<file path="src/rtl/lspuf_input_network_pkg.sv">
// Shared definitions for the LSPUF challenge input network.
// FSM encoding, default geometry and index-width helper.
package lspuf_input_network_pkg;

   localparam int CHAL_W_DEF  = 64;
   localparam int NUM_PUF_DEF = 10;

   typedef enum logic [1:0] {
      IDLE  = 2'd0,
      ISSUE = 2'd1,
      WAIT  = 2'd2,
      DONE  = 2'd3
   } state_e;

   function automatic int idx_w(input int n);
      return (n > 1) ? $clog2(n) : 1;
   endfunction

endpackage

</file>
<file path="src/rtl/lspuf_input_network_if.sv">
// Challenge / sub-challenge / response bundle of the LSPUF input network.
// master drives challenges and PUF responses; slave is the network itself.
interface lspuf_input_network_if
   import lspuf_input_network_pkg::*;
#(
   parameter int CHAL_W  = CHAL_W_DEF,
   parameter int NUM_PUF = NUM_PUF_DEF
);

   localparam int IDX_W = idx_w(NUM_PUF);

   logic [CHAL_W-1:0]  chal_in;
   logic               chal_valid;
   logic               chal_ready;
   logic [CHAL_W-1:0]  sub_chal;
   logic [IDX_W-1:0]   sub_idx;
   logic               sub_valid;
   logic               sub_ready;
   logic               sub_last;
   logic               resp_bit;
   logic               resp_valid;
   logic [NUM_PUF-1:0] resp_vec;
   logic               resp_done;

   modport master (
      output chal_in, chal_valid, sub_ready,
      output resp_bit, resp_valid,
      input  chal_ready, sub_chal, sub_idx,
      input  sub_valid, sub_last,
      input  resp_vec, resp_done
   );

   modport slave (
      input  chal_in, chal_valid, sub_ready,
      input  resp_bit, resp_valid,
      output chal_ready, sub_chal, sub_idx,
      output sub_valid, sub_last,
      output resp_vec, resp_done
   );

endinterface

</file>
<file path="src/rtl/lspuf_chal_xform.sv">
// Rotate-left-by-i then adjacent-XOR challenge transform.
// Purely combinational; bit 0 passes the rotated LSB through.
module lspuf_chal_xform
   import lspuf_input_network_pkg::*;
#(
   parameter int CHAL_W = CHAL_W_DEF,
   parameter int IDX_W  = idx_w(NUM_PUF_DEF)
) (
   input  logic [CHAL_W-1:0] c,
   input  logic [IDX_W-1:0]  i,
   output logic [CHAL_W-1:0] sub_chal
);

   logic [CHAL_W-1:0] r;

   always_comb begin
      r        = (c << i) | (c >> (CHAL_W - int'(i)));
      sub_chal = r ^ {r[CHAL_W-2:0], 1'b0};
   end

endmodule

</file>
<file path="src/rtl/lspuf_input_network.sv">
// LSPUF input network: fans one master challenge out as NUM_PUF
// transformed sub-challenges and gathers the arbiter response bits.
module lspuf_input_network
   import lspuf_input_network_pkg::*;
#(
   parameter int CHAL_W  = CHAL_W_DEF,
   parameter int NUM_PUF = NUM_PUF_DEF
) (
   input logic               clk,
   input logic               rst_n,
   lspuf_input_network_if.slave bus
);

   localparam int IDX_W = idx_w(NUM_PUF);
   localparam logic [IDX_W-1:0] LAST_IDX = IDX_W'(NUM_PUF - 1);

   state_e             st;
   state_e             nxt;
   logic [CHAL_W-1:0]  c_reg;
   logic [IDX_W-1:0]   idx;
   logic [CHAL_W-1:0]  sub_chal_r;
   logic [NUM_PUF-1:0] resp_vec_r;
   logic               accept;
   logic               step;
   logic               cap;
   logic               last;
   logic [CHAL_W-1:0]  xf_c;
   logic [IDX_W-1:0]   xf_i;
   logic [CHAL_W-1:0]  xf_out;

   assign last = (idx == LAST_IDX);

   // In IDLE the transform sees the incoming challenge at index 0,
   // otherwise the stored challenge at the next index.
   assign xf_c = (st == IDLE) ? bus.chal_in : c_reg;
   assign xf_i = (st == IDLE) ? '0 : idx + IDX_W'(1);

   lspuf_chal_xform #(
      .CHAL_W (CHAL_W),
      .IDX_W  (IDX_W)
   ) u_xform (
      .c        (xf_c),
      .i        (xf_i),
      .sub_chal (xf_out)
   );

   always_ff @(posedge clk or negedge rst_n) begin
      if (!rst_n) st <= IDLE;
      else        st <= nxt;
   end

   always_comb begin
      nxt    = st;
      accept = 1'b0;
      step   = 1'b0;
      cap    = 1'b0;
      unique case (st)
         IDLE: begin
            if (bus.chal_valid) begin
               accept = 1'b1;
               nxt    = ISSUE;
            end
         end
         ISSUE: begin
            if (bus.sub_ready) nxt = WAIT;
         end
         WAIT: begin
            if (bus.resp_valid) begin
               cap = 1'b1;
               if (last) begin
                  nxt = DONE;
               end else begin
                  step = 1'b1;
                  nxt  = ISSUE;
               end
            end
         end
         DONE:    nxt = IDLE;
         default: nxt = IDLE;
      endcase
   end

   always_ff @(posedge clk or negedge rst_n) begin
      if (!rst_n) begin
         c_reg      <= '0;
         idx        <= '0;
         sub_chal_r <= '0;
         resp_vec_r <= '0;
      end else begin
         if (accept) begin
            c_reg      <= bus.chal_in;
            idx        <= '0;
            resp_vec_r <= '0;
         end
         if (step) idx <= idx + IDX_W'(1);
         if (accept || step) sub_chal_r <= xf_out;
         if (cap) resp_vec_r[idx] <= bus.resp_bit;
      end
   end

   assign bus.chal_ready = (st == IDLE);
   assign bus.sub_valid  = (st == ISSUE);
   assign bus.sub_last   = (st == ISSUE) && last;
   assign bus.sub_chal   = sub_chal_r;
   assign bus.sub_idx    = idx;
   assign bus.resp_vec   = resp_vec_r;
   assign bus.resp_done  = (st == DONE);

endmodule
</file>
<file path="src/flat_wrapper.sv">
// flat-port wrapper written by rule: the top's interface ports become plain ports
module lspuf_input_network_flat import lspuf_input_network_pkg::*;
#(
   parameter int CHAL_W  = CHAL_W_DEF,
   parameter int NUM_PUF = NUM_PUF_DEF
)
  (clk, rst_n, bus_chal_in, bus_chal_valid, bus_sub_ready, bus_resp_bit, bus_resp_valid, bus_chal_ready, bus_sub_chal, bus_sub_idx, bus_sub_valid, bus_sub_last, bus_resp_vec, bus_resp_done);
  lspuf_input_network_if #(.CHAL_W(CHAL_W), .NUM_PUF(NUM_PUF)) bus_i ();
  input logic clk;
  input logic rst_n;
  input wire logic [$bits(bus_i.chal_in)-1:0] bus_chal_in;
  input wire logic [$bits(bus_i.chal_valid)-1:0] bus_chal_valid;
  input wire logic [$bits(bus_i.sub_ready)-1:0] bus_sub_ready;
  input wire logic [$bits(bus_i.resp_bit)-1:0] bus_resp_bit;
  input wire logic [$bits(bus_i.resp_valid)-1:0] bus_resp_valid;
  output wire logic [$bits(bus_i.chal_ready)-1:0] bus_chal_ready;
  output wire logic [$bits(bus_i.sub_chal)-1:0] bus_sub_chal;
  output wire logic [$bits(bus_i.sub_idx)-1:0] bus_sub_idx;
  output wire logic [$bits(bus_i.sub_valid)-1:0] bus_sub_valid;
  output wire logic [$bits(bus_i.sub_last)-1:0] bus_sub_last;
  output wire logic [$bits(bus_i.resp_vec)-1:0] bus_resp_vec;
  output wire logic [$bits(bus_i.resp_done)-1:0] bus_resp_done;
  assign bus_i.chal_in = bus_chal_in;
  assign bus_i.chal_valid = bus_chal_valid;
  assign bus_i.sub_ready = bus_sub_ready;
  assign bus_i.resp_bit = bus_resp_bit;
  assign bus_i.resp_valid = bus_resp_valid;
  assign bus_chal_ready = bus_i.chal_ready;
  assign bus_sub_chal = bus_i.sub_chal;
  assign bus_sub_idx = bus_i.sub_idx;
  assign bus_sub_valid = bus_i.sub_valid;
  assign bus_sub_last = bus_i.sub_last;
  assign bus_resp_vec = bus_i.resp_vec;
  assign bus_resp_done = bus_i.resp_done;
  lspuf_input_network #(.CHAL_W(CHAL_W), .NUM_PUF(NUM_PUF)) u_core (.clk(clk), .rst_n(rst_n), .bus(bus_i));
endmodule
</file>
<file path="config.mk">
export PLATFORM = asap7
export DESIGN_NAME = lspuf_input_network_flat
export DESIGN_NICKNAME = d
export VERILOG_FILES = /design/src/rtl/lspuf_input_network_pkg.sv /design/src/rtl/lspuf_input_network_if.sv /design/src/rtl/lspuf_chal_xform.sv /design/src/rtl/lspuf_input_network.sv /design/src/flat_wrapper.sv
export SDC_FILE = /design/constraint.sdc
export NUM_CORES = 1
export LEC_CHECK = 0
export ABC_CLOCK_PERIOD_IN_PS = 561
export BUFFER_PORTS_ARGS = -buffer_cell BUFx4_ASAP7_75t_R
export CAP_MARGIN = 20
export CORE_ASPECT_RATIO = 0.8
export CORE_MARGIN = 1.5
export CORE_UTILIZATION = 65
export CORNER = BC
export CTS_CLUSTER_DIAMETER = 5
export DETAILED_ROUTE_END_ITERATION = 8
export GPL_TIMING_DRIVEN = 0
export PLACE_DENSITY = 0.9
export SYNTH_ARGS = -nofsm -noshare
export SYNTH_HDL_FRONTEND = slang
export SYNTH_SLANG_ARGS = --single-unit
</file>
<file path="constraint.sdc">
# times in ps, capacitances in fF
create_clock -name clk -period 561 [get_ports clk]
set_input_delay 56.1 -clock clk [delete_from_list [all_inputs] [get_ports clk]]
set_output_delay 56.1 -clock clk [all_outputs]
set_load 2 [all_outputs]
</file>
<file path="asap7_excerpts/config.mk">
# Some lines of asap7/config.mk
# A value set with ?= is a default, which the design's own settings replace.
export DONT_USE_CELLS          = *x1p*_ASAP7* *xp*_ASAP7*
export DONT_USE_CELLS          += SDF* ICG*
export PLACE_DENSITY ?= 0.60
export MIN_ROUTING_LAYER       ?= M2
export MIN_CLK_ROUTING_LAYER   ?= M4
export MAX_ROUTING_LAYER       ?= M7
</file>
<file path="asap7_excerpts/tech.lef">
# Some lines of asap7/lef/asap7_tech_1x_201209.lef
LAYER M2
  TYPE ROUTING ;
  DIRECTION HORIZONTAL ;
  WIDTH 0.018 ;
  PITCH 0.045 0.036 ;
END M2
LAYER M3
  TYPE ROUTING ;
  DIRECTION VERTICAL ;
  PITCH 0.036 ;
  WIDTH 0.018 ;
END M3
LAYER M4
  TYPE ROUTING ;
  DIRECTION HORIZONTAL ;
  PITCH 0.048 ;
  WIDTH 0.024 ;
END M4
LAYER M5
  TYPE ROUTING ;
  DIRECTION VERTICAL ;
  PITCH 0.048 ;
  WIDTH 0.024 ;
END M5
LAYER M6
  TYPE ROUTING ;
  DIRECTION HORIZONTAL ;
  PITCH 0.064 ;
  WIDTH 0.032 ;
END M6
LAYER M7
  TYPE ROUTING ;
  DIRECTION VERTICAL ;
  PITCH 0.064 ;
  WIDTH 0.032 ;
  TYPE ROUTING ;
  DIRECTION VERTICAL ;
END M7
# Some lines of asap7/lef/asap7sc7p5t_28_R_1x_220121a.lef
SITE asap7sc7p5t
  CLASS CORE ;
  SIZE 0.054 BY 0.270 ;
END asap7sc7p5t
</file>
<file path="asap7_excerpts/setRC.tcl">
# Some lines of asap7/setRC.tcl
# Resistance in kohm and capacitance in fF, per um of wire. Final timing uses extracted values instead.
set_layer_rc -layer M2 -resistance 4.62311E-02 -capacitance 1.84542E-01
set_layer_rc -layer M3 -resistance 3.63251E-02 -capacitance 1.53955E-01
set_layer_rc -layer M4 -resistance 2.03083E-02 -capacitance 1.89434E-01
set_layer_rc -layer M5 -resistance 1.93005E-02 -capacitance 1.71593E-01
set_layer_rc -layer M6 -resistance 1.18619E-02 -capacitance 1.76146E-01
set_layer_rc -layer M7 -resistance 1.25311E-02 -capacitance 1.47030E-01
set_wire_rc -signal -resistance 3.23151E-02 -capacitance 1.73323E-01
set_wire_rc -clock -resistance 5.13971E-02 -capacitance 1.44549E-01
</file>
<file path="asap7_excerpts/cells.lib">
/* Parts of the Liberty data used for synthesis and timing (excerpt, values as in the source). It
   holds, for a selection of cell families, the type with the most instances after synthesis of run
   1. Some cells of the worst setup path after synthesis of run 1 are included. Some of that path's
   arcs have their delay table, with only the index points near the path's slews and loads. Where
   several tables fit an arc's edges, the slowest sets its delay; tables that set no delay on this
   path are left out. Units and nominal conditions, the same in each file, are given once. Other
   cells, attributes and tables are omitted. */
/* asap7/lib/NLDM/asap7sc7p5t_AO_RVT_FF_nldm_211120.lib.gz */
library (asap7sc7p5t_AO_RVT_FF_nldm_211120) {
  delay_model : table_lookup;
  capacitive_load_unit (1,ff);
  leakage_power_unit : "1pW";
  time_unit : "1ps";
  voltage_unit : "1V";
  nom_temperature : 0;
  nom_voltage : 0.77;
  operating_conditions (PVT_0P77V_0C) {
    process : 1;
    temperature : 0;
    voltage : 0.77;
  }
  lu_table_template (delay_template_7x7_x1) {
    variable_1 : input_net_transition;
    variable_2 : total_output_net_capacitance;
  }
  cell (AO21x1_ASAP7_75t_R) {
    area : 0.08748;
    leakage_power () {
      value : 82.0151;
    }
    pin (Y) {
      direction : output;
      function : "(A1 * A2) + (B)";
    }
    pin (A1) {
      direction : input;
      capacitance : 0.620008;
      rise_capacitance : 0.620008;
      fall_capacitance : 0.611597;
    }
    pin (A2) {
      direction : input;
      capacitance : 0.634173;
      rise_capacitance : 0.634173;
      fall_capacitance : 0.634001;
    }
    pin (B) {
      direction : input;
      capacitance : 0.634463;
      rise_capacitance : 0.626818;
      fall_capacitance : 0.634463;
    }
  }
  cell (AOI21x1_ASAP7_75t_R) {
    area : 0.11664;
    pin (Y) {
      direction : output;
      function : "(!A1 * !B) + (!A2 * !B)";
      timing () {
        related_pin : "B";
        timing_sense : negative_unate;
        timing_type : combinational;
        when : "(A1 * !A2)";
        cell_rise (delay_template_7x7_x1) {
          index_1 ("10, 20");
          index_2 ("1.44, 2.88, 5.76");
          values ( \
            "10.9626, 14.6989, 22.0752", \
            "13.8547, 17.8818, 25.2913" \
          );
        }
      }
    }
    pin (A1) {
      direction : input;
      capacitance : 1.23979;
      rise_capacitance : 1.22328;
      fall_capacitance : 1.23979;
    }
    pin (A2) {
      direction : input;
      capacitance : 1.08977;
      rise_capacitance : 1.08884;
      fall_capacitance : 1.08977;
    }
    pin (B) {
      direction : input;
      capacitance : 1.24162;
      rise_capacitance : 1.24162;
      fall_capacitance : 1.23913;
    }
  }
}
/* asap7/lib/NLDM/asap7sc7p5t_INVBUF_RVT_FF_nldm_220122.lib.gz */
library (asap7sc7p5t_INVBUF_RVT_FF_nldm_211120) {
  lu_table_template (delay_template_7x7_x1) {
    variable_1 : input_net_transition;
    variable_2 : total_output_net_capacitance;
  }
  cell (BUFx3_ASAP7_75t_R) {
    area : 0.08748;
    pin (Y) {
      direction : output;
      function : "A";
      timing () {
        related_pin : "A";
        timing_sense : positive_unate;
        timing_type : combinational;
        cell_fall (delay_template_7x7_x1) {
          index_1 ("5, 10, 20, 40");
          index_2 ("5.76, 11.52");
          values ( \
            "16.5021, 21.2998", \
            "18.1104, 22.91", \
            "21.196, 26.0084", \
            "26.0286, 30.9357" \
          );
        }
      }
    }
    pin (A) {
      direction : input;
      capacitance : 0.693513;
      rise_capacitance : 0.693366;
      fall_capacitance : 0.693513;
    }
  }
  cell (INVx1_ASAP7_75t_R) {
    area : 0.04374;
    leakage_power () {
      value : 32.6162;
    }
    pin (Y) {
      direction : output;
      function : "!A";
    }
    pin (A) {
      direction : input;
      capacitance : 0.683716;
      rise_capacitance : 0.683678;
      fall_capacitance : 0.683716;
    }
  }
  cell (INVx2_ASAP7_75t_R) {
    area : 0.05832;
    pin (Y) {
      direction : output;
      function : "!A";
      timing () {
        related_pin : "A";
        timing_sense : negative_unate;
        timing_type : combinational;
        cell_fall (delay_template_7x7_x1) {
          index_1 ("20, 40, 80");
          index_2 ("2.88, 5.76");
          values ( \
            "9.84565, 14.151", \
            "12.6278, 18.3764", \
            "15.9492, 23.5895" \
          );
        }
      }
    }
    pin (A) {
      direction : input;
      capacitance : 1.32045;
      rise_capacitance : 1.31949;
      fall_capacitance : 1.32045;
    }
  }
}
/* asap7/lib/NLDM/asap7sc7p5t_OA_RVT_FF_nldm_211120.lib.gz */
library (asap7sc7p5t_OA_RVT_FF_nldm_211120) {
  lu_table_template (delay_template_7x7_x1) {
    variable_1 : input_net_transition;
    variable_2 : total_output_net_capacitance;
  }
  cell (OA211x2_ASAP7_75t_R) {
    area : 0.11664;
    pin (Y) {
      direction : output;
      function : "(A1 * B * C) + (A2 * B * C)";
      timing () {
        related_pin : "B";
        timing_sense : positive_unate;
        timing_type : combinational;
        when : "(A1 * A2 * C)";
        cell_fall (delay_template_7x7_x1) {
          index_1 ("5, 10, 20");
          index_2 ("1.44, 2.88, 5.76");
          values ( \
            "25.5709, 28.4498, 33.0229", \
            "27.1545, 30.0301, 34.6137", \
            "30.2822, 33.1619, 37.7473" \
          );
        }
      }
    }
    pin (A1) {
      direction : input;
      capacitance : 0.541166;
      rise_capacitance : 0.536639;
      fall_capacitance : 0.541166;
    }
    pin (A2) {
      direction : input;
      capacitance : 0.570419;
      rise_capacitance : 0.570067;
      fall_capacitance : 0.570419;
    }
    pin (B) {
      direction : input;
      capacitance : 0.437017;
      rise_capacitance : 0.437017;
      fall_capacitance : 0.430291;
    }
    pin (C) {
      direction : input;
      capacitance : 0.447261;
      rise_capacitance : 0.447261;
      fall_capacitance : 0.439142;
    }
  }
  cell (OA21x2_ASAP7_75t_R) {
    area : 0.10206;
    leakage_power () {
      value : 118.393;
    }
    pin (Y) {
      direction : output;
      function : "(A1 * B) + (A2 * B)";
    }
    pin (A1) {
      direction : input;
      capacitance : 0.618357;
      rise_capacitance : 0.61012;
      fall_capacitance : 0.618357;
    }
    pin (A2) {
      direction : input;
      capacitance : 0.64849;
      rise_capacitance : 0.64849;
      fall_capacitance : 0.648421;
    }
    pin (B) {
      direction : input;
      capacitance : 0.636321;
      rise_capacitance : 0.636321;
      fall_capacitance : 0.629252;
    }
  }
}
/* asap7/lib/NLDM/asap7sc7p5t_SIMPLE_RVT_FF_nldm_211120.lib.gz */
library (asap7sc7p5t_SIMPLE_RVT_FF_nldm_250407) {
  lu_table_template (delay_template_7x7) {
    variable_1 : input_net_transition;
    variable_2 : total_output_net_capacitance;
  }
  cell (AND3x1_ASAP7_75t_R) {
    area : 0.08748;
    cell_leakage_power : 64.4823;
    leakage_power () {
      value : 64.4823;
    }
    pin (Y) {
      direction : output;
      function : "(A * B * C)";
    }
    pin (A) {
      direction : input;
      capacitance : 0.653322;
      rise_capacitance : 0.652422;
      fall_capacitance : 0.653322;
    }
    pin (B) {
      direction : input;
      capacitance : 0.612447;
      rise_capacitance : 0.612447;
      fall_capacitance : 0.601276;
    }
    pin (C) {
      direction : input;
      capacitance : 0.645417;
      rise_capacitance : 0.645417;
      fall_capacitance : 0.633478;
    }
  }
  cell (NAND2x2_ASAP7_75t_R) {
    area : 0.1458;
    pin (Y) {
      direction : output;
      function : "(!A) + (!B)";
      timing () {
        related_pin : "A";
        timing_sense : negative_unate;
        timing_type : combinational;
        cell_rise (delay_template_7x7) {
          index_1 ("20, 40");
          index_2 ("2.88, 5.76");
          values ( \
            "14.6549, 18.7669", \
            "19.5022, 24.8643" \
          );
        }
      }
    }
    pin (A) {
      direction : input;
      capacitance : 2.09909;
      rise_capacitance : 2.09909;
      fall_capacitance : 2.03619;
    }
    pin (B) {
      direction : input;
      capacitance : 2.22176;
      rise_capacitance : 2.21795;
      fall_capacitance : 2.22176;
    }
  }
  cell (XOR2x2_ASAP7_75t_R) {
    area : 0.16038;
    pin (Y) {
      direction : output;
      function : "(A * !B) + (!A * B)";
      timing () {
        related_pin : "A";
        timing_sense : non_unate;
        timing_type : combinational;
        cell_rise (delay_template_7x7) {
          index_1 ("10, 20, 40");
          index_2 ("1.44, 2.88, 5.76");
          values ( \
            "24.9618, 27.5928, 32.0635", \
            "27.5547, 30.1879, 34.6614", \
            "31.3886, 34.001, 38.463" \
          );
        }
      }
    }
    pin (A) {
      direction : input;
      capacitance : 0.995826;
      rise_capacitance : 0.918719;
      fall_capacitance : 0.995826;
    }
    pin (B) {
      direction : input;
      capacitance : 1.08174;
      rise_capacitance : 1.08174;
      fall_capacitance : 1.0752;
    }
  }
}
/* asap7/lib/NLDM/asap7sc7p5t_SEQ_RVT_FF_nldm_220123.lib */
library (asap7sc7p5t_SEQ_RVT_FF_nldm_220123) {
  lu_table_template (delay_template_7x7) {
    variable_1 : input_net_transition;
    variable_2 : total_output_net_capacitance;
  }
  cell (DFFASRHQNx1_ASAP7_75t_R) {
    area : 0.37908;
    leakage_power () {
      value : 190.671;
    }
    pin (QN) {
      direction : output;
      function : "IQN";
      timing () {
        related_pin : "CLK";
        timing_sense : non_unate;
        timing_type : rising_edge;
        cell_fall (delay_template_7x7) {
          index_1 ("5, 10, 20");
          index_2 ("2.88, 5.76, 11.52");
          values ( \
            "46.7566, 56.3899, 71.9257", \
            "48.2945, 57.9249, 73.4601", \
            "51.0991, 60.73, 76.2625" \
          );
        }
      }
    }
    pin (CLK) {
      direction : input;
      capacitance : 0.503152;
      rise_capacitance : 0.503152;
      fall_capacitance : 0.502958;
    }
    pin (D) {
      direction : input;
      capacitance : 0.623429;
      rise_capacitance : 0.623429;
      fall_capacitance : 0.620511;
    }
    pin (RESETN) {
      direction : input;
      capacitance : 0.802909;
      rise_capacitance : 0.802909;
      fall_capacitance : 0.800303;
    }
    pin (SETN) {
      direction : input;
      capacitance : 1.16446;
      rise_capacitance : 1.16211;
      fall_capacitance : 1.16446;
    }
    ff (IQN,IQNN) {
      clear : "!SETN";
      clocked_on : "CLK";
      next_state : "!D";
      preset : "!RESETN";
    }
  }
}
</file>
# == Word level (Yosys, flattened, before mapping) ==
# Index checks and enable logic that the tools add are counted.
# word_totals
reg_bits,144
in_bits,70
output_inout_bits,82
elab_cells,47
# classes
addsub,2
n_lt_le_gt_ge,2
eq_ne,7
shifts,2
muxes,21
bitwise,2
n_reduce_logical,6
# ops
cell,n
2-to-1 mux 64 bit,1
OR 64 bit,1
left shift 64 x 4 -> 64 bit,1
>> shifter 64 x 32 -> 64 bit,1
bitwise XOR 64 bit,1
2-to-1 mux 10 bit,2
2-to-1 mux 4 bit,3
bitwise mux 10 bit,1
2-to-1 mux 1 bit,8
2-to-1 mux 2 bit,4
case mux 2 bit (4 select lines),1
subtractor 7 x 4 -> 8 bit (first input constant),1
!= test 2 bit (second input constant),3
< comparator 4 x 5 -> 1 bit (second input constant),1
adder 4 x 1 -> 4 bit (second input constant),1
demux 1 bit (select 4 bit),1
== test 2 bit (second input constant),2
== test 4 bit (second input constant),1
greater-or-equal comparator 4 x 1 -> 1 bit (second input constant),1
AND reduction 3 bit,1
== test 2 x 1 -> 1 bit (second input constant),1
logical AND 1 bit,2
logical NOT 2 bit,1
nonzero test 2 bit,1
logical OR 1 bit,1

# == Depth between registers and ports, before layout ==
# Gate-level depths: netlist of run 1.
# depth
word_depth,6
ltp_mapped,11
mapped_depth_nobuf,9

# == Cells and area by module ==
# Synthesis of run 1 repeated with hierarchy kept, for this count alone.
# unflattened
hier_cells,1480
area_unflattened_um2,180.500
# modules_own_cells
module,n_inst,cells_each,area_each_um2,seq_area_each_um2
lspuf_input_network,1,755,108.009,54.588
lspuf_chal_xform,1,725,72.492,0.000

# == Worst setup path after synthesis of run 1 ==
# No wires, ideal clock.
# synth_path
path_type,register to register
start,register u_core.st[1]
end,register u_core.sub_chal_r[45] (netlist: u_core.bus.sub_chal[45])
setup_ps,14.7
arrival_ps,255.3
t_required_ps,546.3
path_slack_ps,291.0
path_stages_with_launch,11
n_path_buf,2
period_less_slack_ps,270.0
cell_sequence,DFFASRHQNx1 -> NAND2x2 -> INVx2 -> BUFx3 -> BUFx2 -> OR3x1 -> OA211x2 -> AOI21x1 -> XOR2x2 -> OA22x2 -> OA21x2
# synth_between
elab_chain_cells,6
word_cells_on_any_way,12
classes_between,1 x add/sub; 1 x eq/ne; 2 x shift; 4 x mux; 2 x bitwise; 2 x reduce/logical
# synth_lines
item,line_no,text
from (decl),lspuf_input_network.sv:17,state_e st;
from (signal assigned),lspuf_input_network.sv:49,else st <= nxt;
logical NOT 2 bit,"lspuf_input_network.sv:35, lspuf_input_network.sv:36, lspuf_input_network.sv:57",
2-to-1 mux 4 bit,lspuf_input_network.sv:36,assign xf_i = (st == IDLE) ? '0 : idx + IDX_W'(1);
subtractor 7 x 4 -> 8 bit,lspuf_chal_xform.sv:17,r = (c << i) | (c >> (CHAL_W - int'(i)));
>> shifter 64 x 32 -> 64 bit,lspuf_chal_xform.sv:17,
OR 64 bit,lspuf_chal_xform.sv:17,
bitwise XOR 64 bit,lspuf_chal_xform.sv:18,"sub_chal = r ^ {r[CHAL_W-2:0], 1'b0};"
to (signal assigned),lspuf_input_network.sv:96,if (accept || step) sub_chal_r <= xf_out;
to (decl),lspuf_input_network.sv:21,logic [CHAL_W-1:0] sub_chal_r;
# Parallel ways exist; a longest one is shown, timed or not.
# A chain may end at the register's enable or synchronous reset.

# == Worst setup path in the final report of run 1 ==
# layout_path
start,register u_core.st[1]
end,register u_core.sub_chal_r[37] (netlist: u_core.bus.sub_chal[37])
# The elaborated chain is that of the path after synthesis.

# == Use of the excerpt's cells after synthesis of run 1 ==
# synth_cell_usage
lib_cell,n,area_um2
AO21x1,193,16.884
DFFASRHQNx1,144,54.588
INVx1,139,6.080
OA21x2,119,12.145
AND3x1,97,8.486
OA211x2,77,8.981
AOI21x1,58,6.765
XOR2x2,32,5.132
BUFx3,26,2.274
NAND2x2,3,0.437
INVx2,2,0.117
types not in the excerpt (34),569,59.136
total,1459,181.025

# == Slew, load and delay along the worst setup path after synthesis of run 1 ==
# No wires, ideal clock.
# synth_path_start
path_type,register to register
launch_clock_arrival_ps,0.0
# synth_path_arcs
lib_cell,arc,edges,input_transition_ps,fanout,output_load_fF,cell_delay_ps,out_arrival_ps
DFFASRHQNx1,CLK to QN,rise to fall,0.0,6,4.59,50.9,50.9
NAND2x2,A to Y,fall to rise,34.9,6,4.19,20.6,71.5
INVx2,A to Y,rise to fall,23.7,5,4.61,13.1,84.6
BUFx3,A to Y,fall to fall,16.4,10,6.60,20.8,105.4
BUFx2,A to Y,fall to fall,14.3,10,6.52,23.3,128.7
OR3x1,A to Y,fall to fall,19.2,1,0.43,20.8,149.5
OA211x2,B to Y,fall to fall,7.2,1,1.24,25.9,175.3
AOI21x1,B to Y,fall to rise,10.8,6,4.99,20.3,195.7
XOR2x2,A to Y,rise to rise,34.4,1,0.56,28.7,224.4
OA22x2,B1 to Y,rise to rise,6.8,1,0.64,15.8,240.2
OA21x2,B to Y,rise to rise,6.7,1,0.62,15.1,255.3
# synth_capture
arrival_ps,255.3
t_required_ps,546.3
path_slack_ps,291.0

==> impl_results.md, run 1 <==
* Syn Area/Cell at ~0.12 um^2
* Compound-Gate Fraction of Synth Area at 34.42%
* # nets final at ~1800
* Pin count of the biggest net entering global routing at around 150
* Fmax at between 3000 and 4000 MHz
* Worst setup EP type: register
* Routed Antenna Nets at 0
* Die area at about 390 um^2
* Max cap viols at 0
* WL/cell at approximately 3 um
* Cell variety after synth at 45
* Reg-to-Reg End: u_core.bus.sub_chal[37]
* GRT Total Usage at between 15 and 20%
* CP Launch Point: u_core.st[1]
* Simple-Gate Fraction of Synth Area at approximately a fifth
* Critical hold path startpoint: bus_chal_in[57]
* Final setup viols at 0
* RSZ-0062 raised after global routing: no
* Cell Area, Synth at ~180 um^2
* Core Rows at 54
* Clock root buffer: BUFx4
* Fin. Hold Viols at 0
* Slew @ Worst Pin at about 150 ps
* Maximum fanout along the worst path at 10
* Largest family of logic cells by synthesized area: compound AO/OA/AOI/OAI gates
* WL M4 at roughly 1400 um
* CP Class: register to register
* Relative slew slack at a little over half
* Main flop type after synthesis: DFFASRHQNx1
* Synthesis-to-layout area growth at 17.05%
* First DRT Iteration DRCs at approximately 580
* Critical R2R Launch: u_core.st[1]
* Post-route DRC at 0
* Clock tree buffer depth at 2
* R2R setup slack at 230 ps
* Pins Over Slew Limit at 0
* #FFs+latches synth at ~140
* I/O Buffers at 150
* Post-place instance area at 205.7 um^2
* Post-CTS Setup Bufs at 0
* Detailed Place HPWL at ~4600 um
* H-Tree Depth at 4
* Sum of negative setup slack at 0 ps
* Tightest Hold Check Type: input port to register
* Global-route wire length before repair at ~8400 um
* Share of layout cells above drive strength 1 at between 30% and 40%
* WL M3 at 2603 um
* Clock transition at path regs at around 18 ps
* Hold_ws at between 6 and 7 ps
* Chip width at 21.66 um
* Worst Setup EP: u_core.bus.sub_chal[37]
* Detailed-route wire length at between 5000 and 6000 um
* CTS tree: done
* Die Y at 17.93 um
* Required @ worst endpoint at slightly above 600 ps
* Pre-Repair DR Iteration Count at 4
* Reg2Reg Depth at 10
* Vias per cell at around 9
* Final period utilization at 58.92%
* Initial Util at about 67%
* Arrival time at the worst endpoint at around 380 ps
* Diodes inserted at 0
* Final Wtd Congestion at approximately 0.74
* Aggregate global routing overflow at 0
* Seq/Total Area, Yosys at 30.15%
* Layout Skew at 6.532 ps
* Clock Latency Late Sink at around 68 ps
* Yosys Warn Count at 1
* Top Layer Used: M7
* Vias in the first global route at between 10000 and 15000
* Core box area at roughly 270 um^2
* Io pins at around 150
* DRT M2 WL at between 1500 and 2000 um
* Worst hold path depth at 2
* Status: complete, no violations
* Cts bufs inserted at 17
* Design Area, Final at approximately 210 um^2
* Xor/xnor share of the synthesized area at around 6.5%
* Post-synthesis adder-cell area fraction at 0%
* Cells after Synth at roughly 1500
* Startpoint Class: register
* Vias at between 15000 and 20000
* Fraction of registers with async set/reset at 100.0%
* Post-layout min period at between 300 and 400 ps
* Clk sink count at 144
[how the worst min path moves through the flow]
stage	slack, ps	endpoint
floorplan	39	u_core.bus.resp_vec[0]
CTS	8	u_core.c_reg[57]
global placement	47	u_core.bus.sub_chal[25]
finish	6	u_core.c_reg[57]
detailed placement	48	u_core.bus.sub_chal[25]
global route	6	u_core.c_reg[57]
[metal layers]
| layer | global-route usage [%] | up-vias |
|---|---|---|
| M7 | 0 | - |
| M5 | 4.120 | 50 |
| M3 | 32.74 | 2365 |
| M6 | 0 | 2 |
| M2 | 40.55 | 8630 |
| M1 | - | 5593 |
| M4 | 9.640 | 352 |
[cell families (layout without fill, tap and decap cells)]
logic type	Yosys count	in the layout
AND/OR/NAND/NOR	404	404
other	1	144
buffers and inverters	269	454
flip-flops	144	144
XOR/XNOR	72	72
AO/OA/AOI/OAI	569	569
[per-stage QoR]
stage | util, % | cells | setup WS (ps)
6_report | 78.01 | 1895 | 230.5
4_1_cts | 77.75 | 1892 | 240.3
2_1_floorplan | - | 1602 | 291.0
3_5_place_dp | 75.74 | 1860 | 249.9
3_3_place_gp | 75.74 | 1860 | 252.8
5_1_grt | 78.01 | 1895 | 230.8
[cells in the mapped netlist, types with 7 or more instances]
cell	count	area share, %
AO21x1	193	9.3
DFFASRHQNx1	144	30
INVx1	139	3.4
OA21x2	119	6.7
AND3x1	97	4.7
BUFx2	97	3.9
AND2x2	82	4.0
OA211x2	77	5.0
OR3x1	77	3.7
NAND2x1	74	3.6
AOI21x1	58	3.7
NOR2x1	34	1.6
XOR2x2	32	2.8
AO32x1	29	1.9
BUFx3	26	1.3
XNOR2x2	22	1.9
OR2x2	21	1.0
OA22x2	17	1.4
OAI21x1	13	0.84
XNOR2x1	12	1.2
OA31x2	11	1.3
AO22x1	10	0.72
AO221x1	9	0.72
AOI22x1	9	0.72
OA33x2	7	0.56
[area by class of cell]
| type | instances | area [um^2] |
|---|---|---|
| multi-input cells | 1045 | 110.3 |
| clock inverters | 12 | 1.589 |
| clock buffers | 20 | 3.849 |
| flip-flops and latches | 144 | 54.59 |
| fillers | 1472 | 59.73 |
| well taps | 108 | 3.149 |
| tie cells | 144 | 6.299 |
| inverters | 142 | 6.269 |
| repair buffers | 153 | 16.02 |
| plain buffers | 127 | 9.871 |
[worst max-delay path, stage by stage (launching register included)]
cell and delay [ps]:
DFFASRHQNx1 61, NAND2x2 24, INVx2 16, BUFx2 31, NAND2x1 41, NAND2x1 27, AND2x2 27, BUFx2 26
AO32x1 25, INVx1 8, OA21x2 16
[what timing repair did]
| item | 4_1_cts | 5_1_grt |
|---|---|---|
| hold endpoints to repair | 0 | 15 |
| hold buffers | 0 | 1 |
| resized for setup | 0 | 0 |
[cell usage in the layout (no fill, tap or decap), types with 58 or more instances in the layout]
cell and n:
OA211x2 77, OA21x2 119, OR3x1 77, AND2x2 82
AND3x1 97, INVx1 139, DFFASRHQNx1 144, BUFx2 99
TIEHIx1 144, NAND2x1 74, AO21x1 193, AOI21x1 58
BUFx4 151
Power of run 1 is not shown: default switching activity piles up to over one toggle a cycle in this logic, so the estimate is an artifact.
==> inputs of run 2 (changes only) <==
ABC_AREA = 1   (was not set)
ABC_CLOCK_PERIOD_IN_PS = 307   (was 561)
CORE_UTILIZATION = 61   (was 65)
PLACE_DENSITY = 0.84   (was 0.9)
clock period = 307 ps   (was 561 ps; I/O delays follow)
==> impl_results.md, run 2 <==
* Commonest cells in the synthesized netlist: 247 x AOI21x1, 213 x NOR2x1, 210 x OAI21x1, 154 x NAND2x1, 144 x DFFASRHQNx1
* Main flop type after synthesis: DFFASRHQNx1
* # nets final at around 2100
* Clock Latency Late Sink at approximately 66 ps
* Chip width at about 23 um
* RSZ-0062 raised after global routing: no
* Syn Area/Cell at around 0.12 um^2
* Detailed Place HPWL at between 4000 and 5000 um
* Die Y at 19.17 um
* Global-route wire length before repair at between 8000 and 9000 um
* Fmax at approximately 3300 MHz
* Required @ worst endpoint at 356 ps
* Top Layer Used: M6
* Io pins at between 150 and 200
* Detailed-route wire length at 5520 um
* Die area at between 400 and 500 um^2
* Post-layout min period at 300.7 ps
* Routed Antenna Nets at 0
* Sum of negative setup slack at 0 ps
* Clock tree buffer depth at 2
* Core box area at ~320 um^2
* Worst setup EP type: register
* Yosys Warn Count at 1
* Cell variety after synth at 35
* Arrival time at the worst endpoint at 350 ps
* Cells after Synth at 1608
* Post-route DRC at 0
* Final Wtd Congestion at 0.6646
* Post-CTS Setup Bufs at 0
* Final setup viols at 0
* Fin. Hold Viols at 0
* Vias at ~17000
* Maximum fanout along the worst path at 10
* Pins Over Slew Limit at 0
* Max incr delay on CP at 50 ps
* Most frequent cells in the layout: 247 x AOI21x1, 212 x NOR2x1, 210 x OAI21x1
* Pre-Repair DR Iteration Count at 5
* Simple-Gate Fraction of Synth Area at 24.61%
* Clock root buffer: BUFx4
* Aggregate global routing overflow at 0
* Layout Skew at approximately 5.6 ps
* Crit path max-delay cell type: DFFASRHQNx1
* Filler instances at 1707
* Status: complete, no violations
* Xor/xnor share of the synthesized area at ~5.3%
* Clock transition at path regs at between 15 and 20 ps
* Cell Area, Synth at 199.5 um^2
* Initial Util at between 60% and 70%
* CTS tree: done
* Startpoint Class: register
* WL/cell at ~2.5 um
* Commonest non-fill, non-tap cell in the layout: AOI21x1
* Slew @ Worst Pin at 119.8 ps
* Core Rows at slightly below 60
* Clk sink count at ~140
* Share of the synthesized area in the top cell type at between 20% and 30%
* Seq/Total Area, Yosys at a little over a quarter
* Cts bufs inserted at 17
* Share of layout cells above drive strength 1 at between 20 and 30%
* GRT Total Usage at between 10% and 20%
* WL M3 at 2508 um
* Final period utilization at roughly 98%
* First DRT Iteration DRCs at 338
* Compound-Gate Fraction of Synth Area at between 30% and 40%
* Vias in the first global route at roughly 15000
* Pin count of the biggest net entering global routing at roughly 150
* Relative slew slack at a little over three fifths
* DRT M2 WL at 1868 um
* Count leader, synth: AOI21x1
* Synthesis-to-layout area growth at 20.48%
* Diodes inserted at 0
* I/O Buffers at 150
* H-Tree Depth at 4
* Vias per cell at roughly 7.6
* #FFs+latches synth at between 100 and 150
* Tightest Hold Check Type: input port to register
* WL M4 at just over 1000 um
* CP Class: register to register
* Fraction of registers with async set/reset at between 90% and 100%
* Max cap viols at 0
* Post-synth top area cell: DFFASRHQNx1
* Largest family of logic cells by synthesized area: compound AO/OA/AOI/OAI gates
* Critical path cell sequence: BUFx4f > BUFx3 > BUFx3 > NAND2x1 > OAI21x1 > NAND2x1 > AO21x1 > NAND3x1 > AOI21x1 > XNOR2x2 > AOI21x1
* Post-synthesis adder-cell area fraction at 0%
* Largest cells by area after synthesis: DFFASRHQNx1 27%, AOI21x1 14%, OAI21x1 12%
==> run 2: changes by cell type after synthesis, moves of 27 or more <==
cell | previous run | this run
BUFx2 | 97 | 53
AO21x1 | 193 | 96
AND3x1 | 97 | 24
AO32x1 | 29 | 2
OAI21x1 | 13 | 210
OA21x2 | 119 | 47
NAND2x1 | 74 | 154
AOI21x1 | 58 | 247
OR3x1 | 77 | 0
NOR2x1 | 34 | 213
OA211x2 | 77 | 0
==> run 2: cell families (layout without fill, tap and decap cells) <==
family,Yosys count,after routing
AOI/OAI and AO/OA,618,618
xor gates and xnor gates,63,63
and+or+nand+nor,529,529
other,1,144
DFF,144,144
buffers and inverters,253,570
==> run 2: worst paths after layout <==
path                                           to  cells after the start  slack, ps                    from
max in group asynchronous  u_core.bus.resp_vec[4]                      4        252                   rst_n
hold / removal             u_core.bus.resp_vec[9]                      3        0.7            bus_resp_bit
hold reg to reg            u_core.bus.sub_chal[0]                      2         48  u_core.bus.sub_chal[0]
setup / recovery           u_core.bus.sub_chal[4]                     11          6   u_core.bus.sub_idx[0]
min in group asynchronous        u_core.c_reg[34]                      4          9                   rst_n
setup reg to reg           u_core.bus.sub_chal[4]                     11          6   u_core.bus.sub_idx[0]
==> run 2: critical path, delay by kind of cell (launching register included) <==
| kind | cells | cell delay (ps) |
|---|---|---|
| AND/OR/NAND/NOR | 3 | 54 |
| buffers and inverters | 3 | 78 |
| XOR/XNOR | 1 | 28 |
| AO/OA/AOI/OAI | 4 | 60 |
| flip-flops | 1 | 50 |
==> run 2: stage by stage <==
stage	std cells	util [%]	hold WS [ps]	setup slack, ps	instance area [um^2]
after detailed placement	2019	69.78	48.73	7.739	224.5
after CTS	2181	74.38	0.6079	1.561	239.3
after floorplan	1751	-	13.80	48.53	205.8
after global routing	2186	74.71	0.1382	1.574	240.4
after global placement	2019	69.78	47.99	9.206	224.5
final	2186	74.71	0.6792	6.287	240.4
==> run 2: final cells by class <==
class | count | area, um^2 | area share [%]
flip-flops and latches | 144 | 54.59 | 22.71
clock buffers | 18 | 3.543 | 1.474
well taps | 118 | 3.441 | 1.432
multi-input cells | 1210 | 128.9 | 53.64
clock inverters | 13 | 1.691 | 0.7037
repair buffers | 286 | 25.72 | 10.70
inverters | 144 | 6.444 | 2.681
tie cells | 144 | 6.299 | 2.621
plain buffers | 109 | 9.696 | 4.034
==> run 2: repair_timing <==
item,in CTS,in global routing
endpoints found under the hold margin,75,24
endpoints found under the setup margin,0,45
gates resized for setup,0,3
hold buffers,131,3
==> run 2: routing by layer <==
metal  global-route usage, %  vias to the layer above
M1                         -                     5994
M4                     5.948                      131
M7                         0                        -
M3                     28.02                     1648
M6                         0                        0
M5                     2.292                        6
M2                     37.52                     8941
Power of run 2 is left out for the same reason.
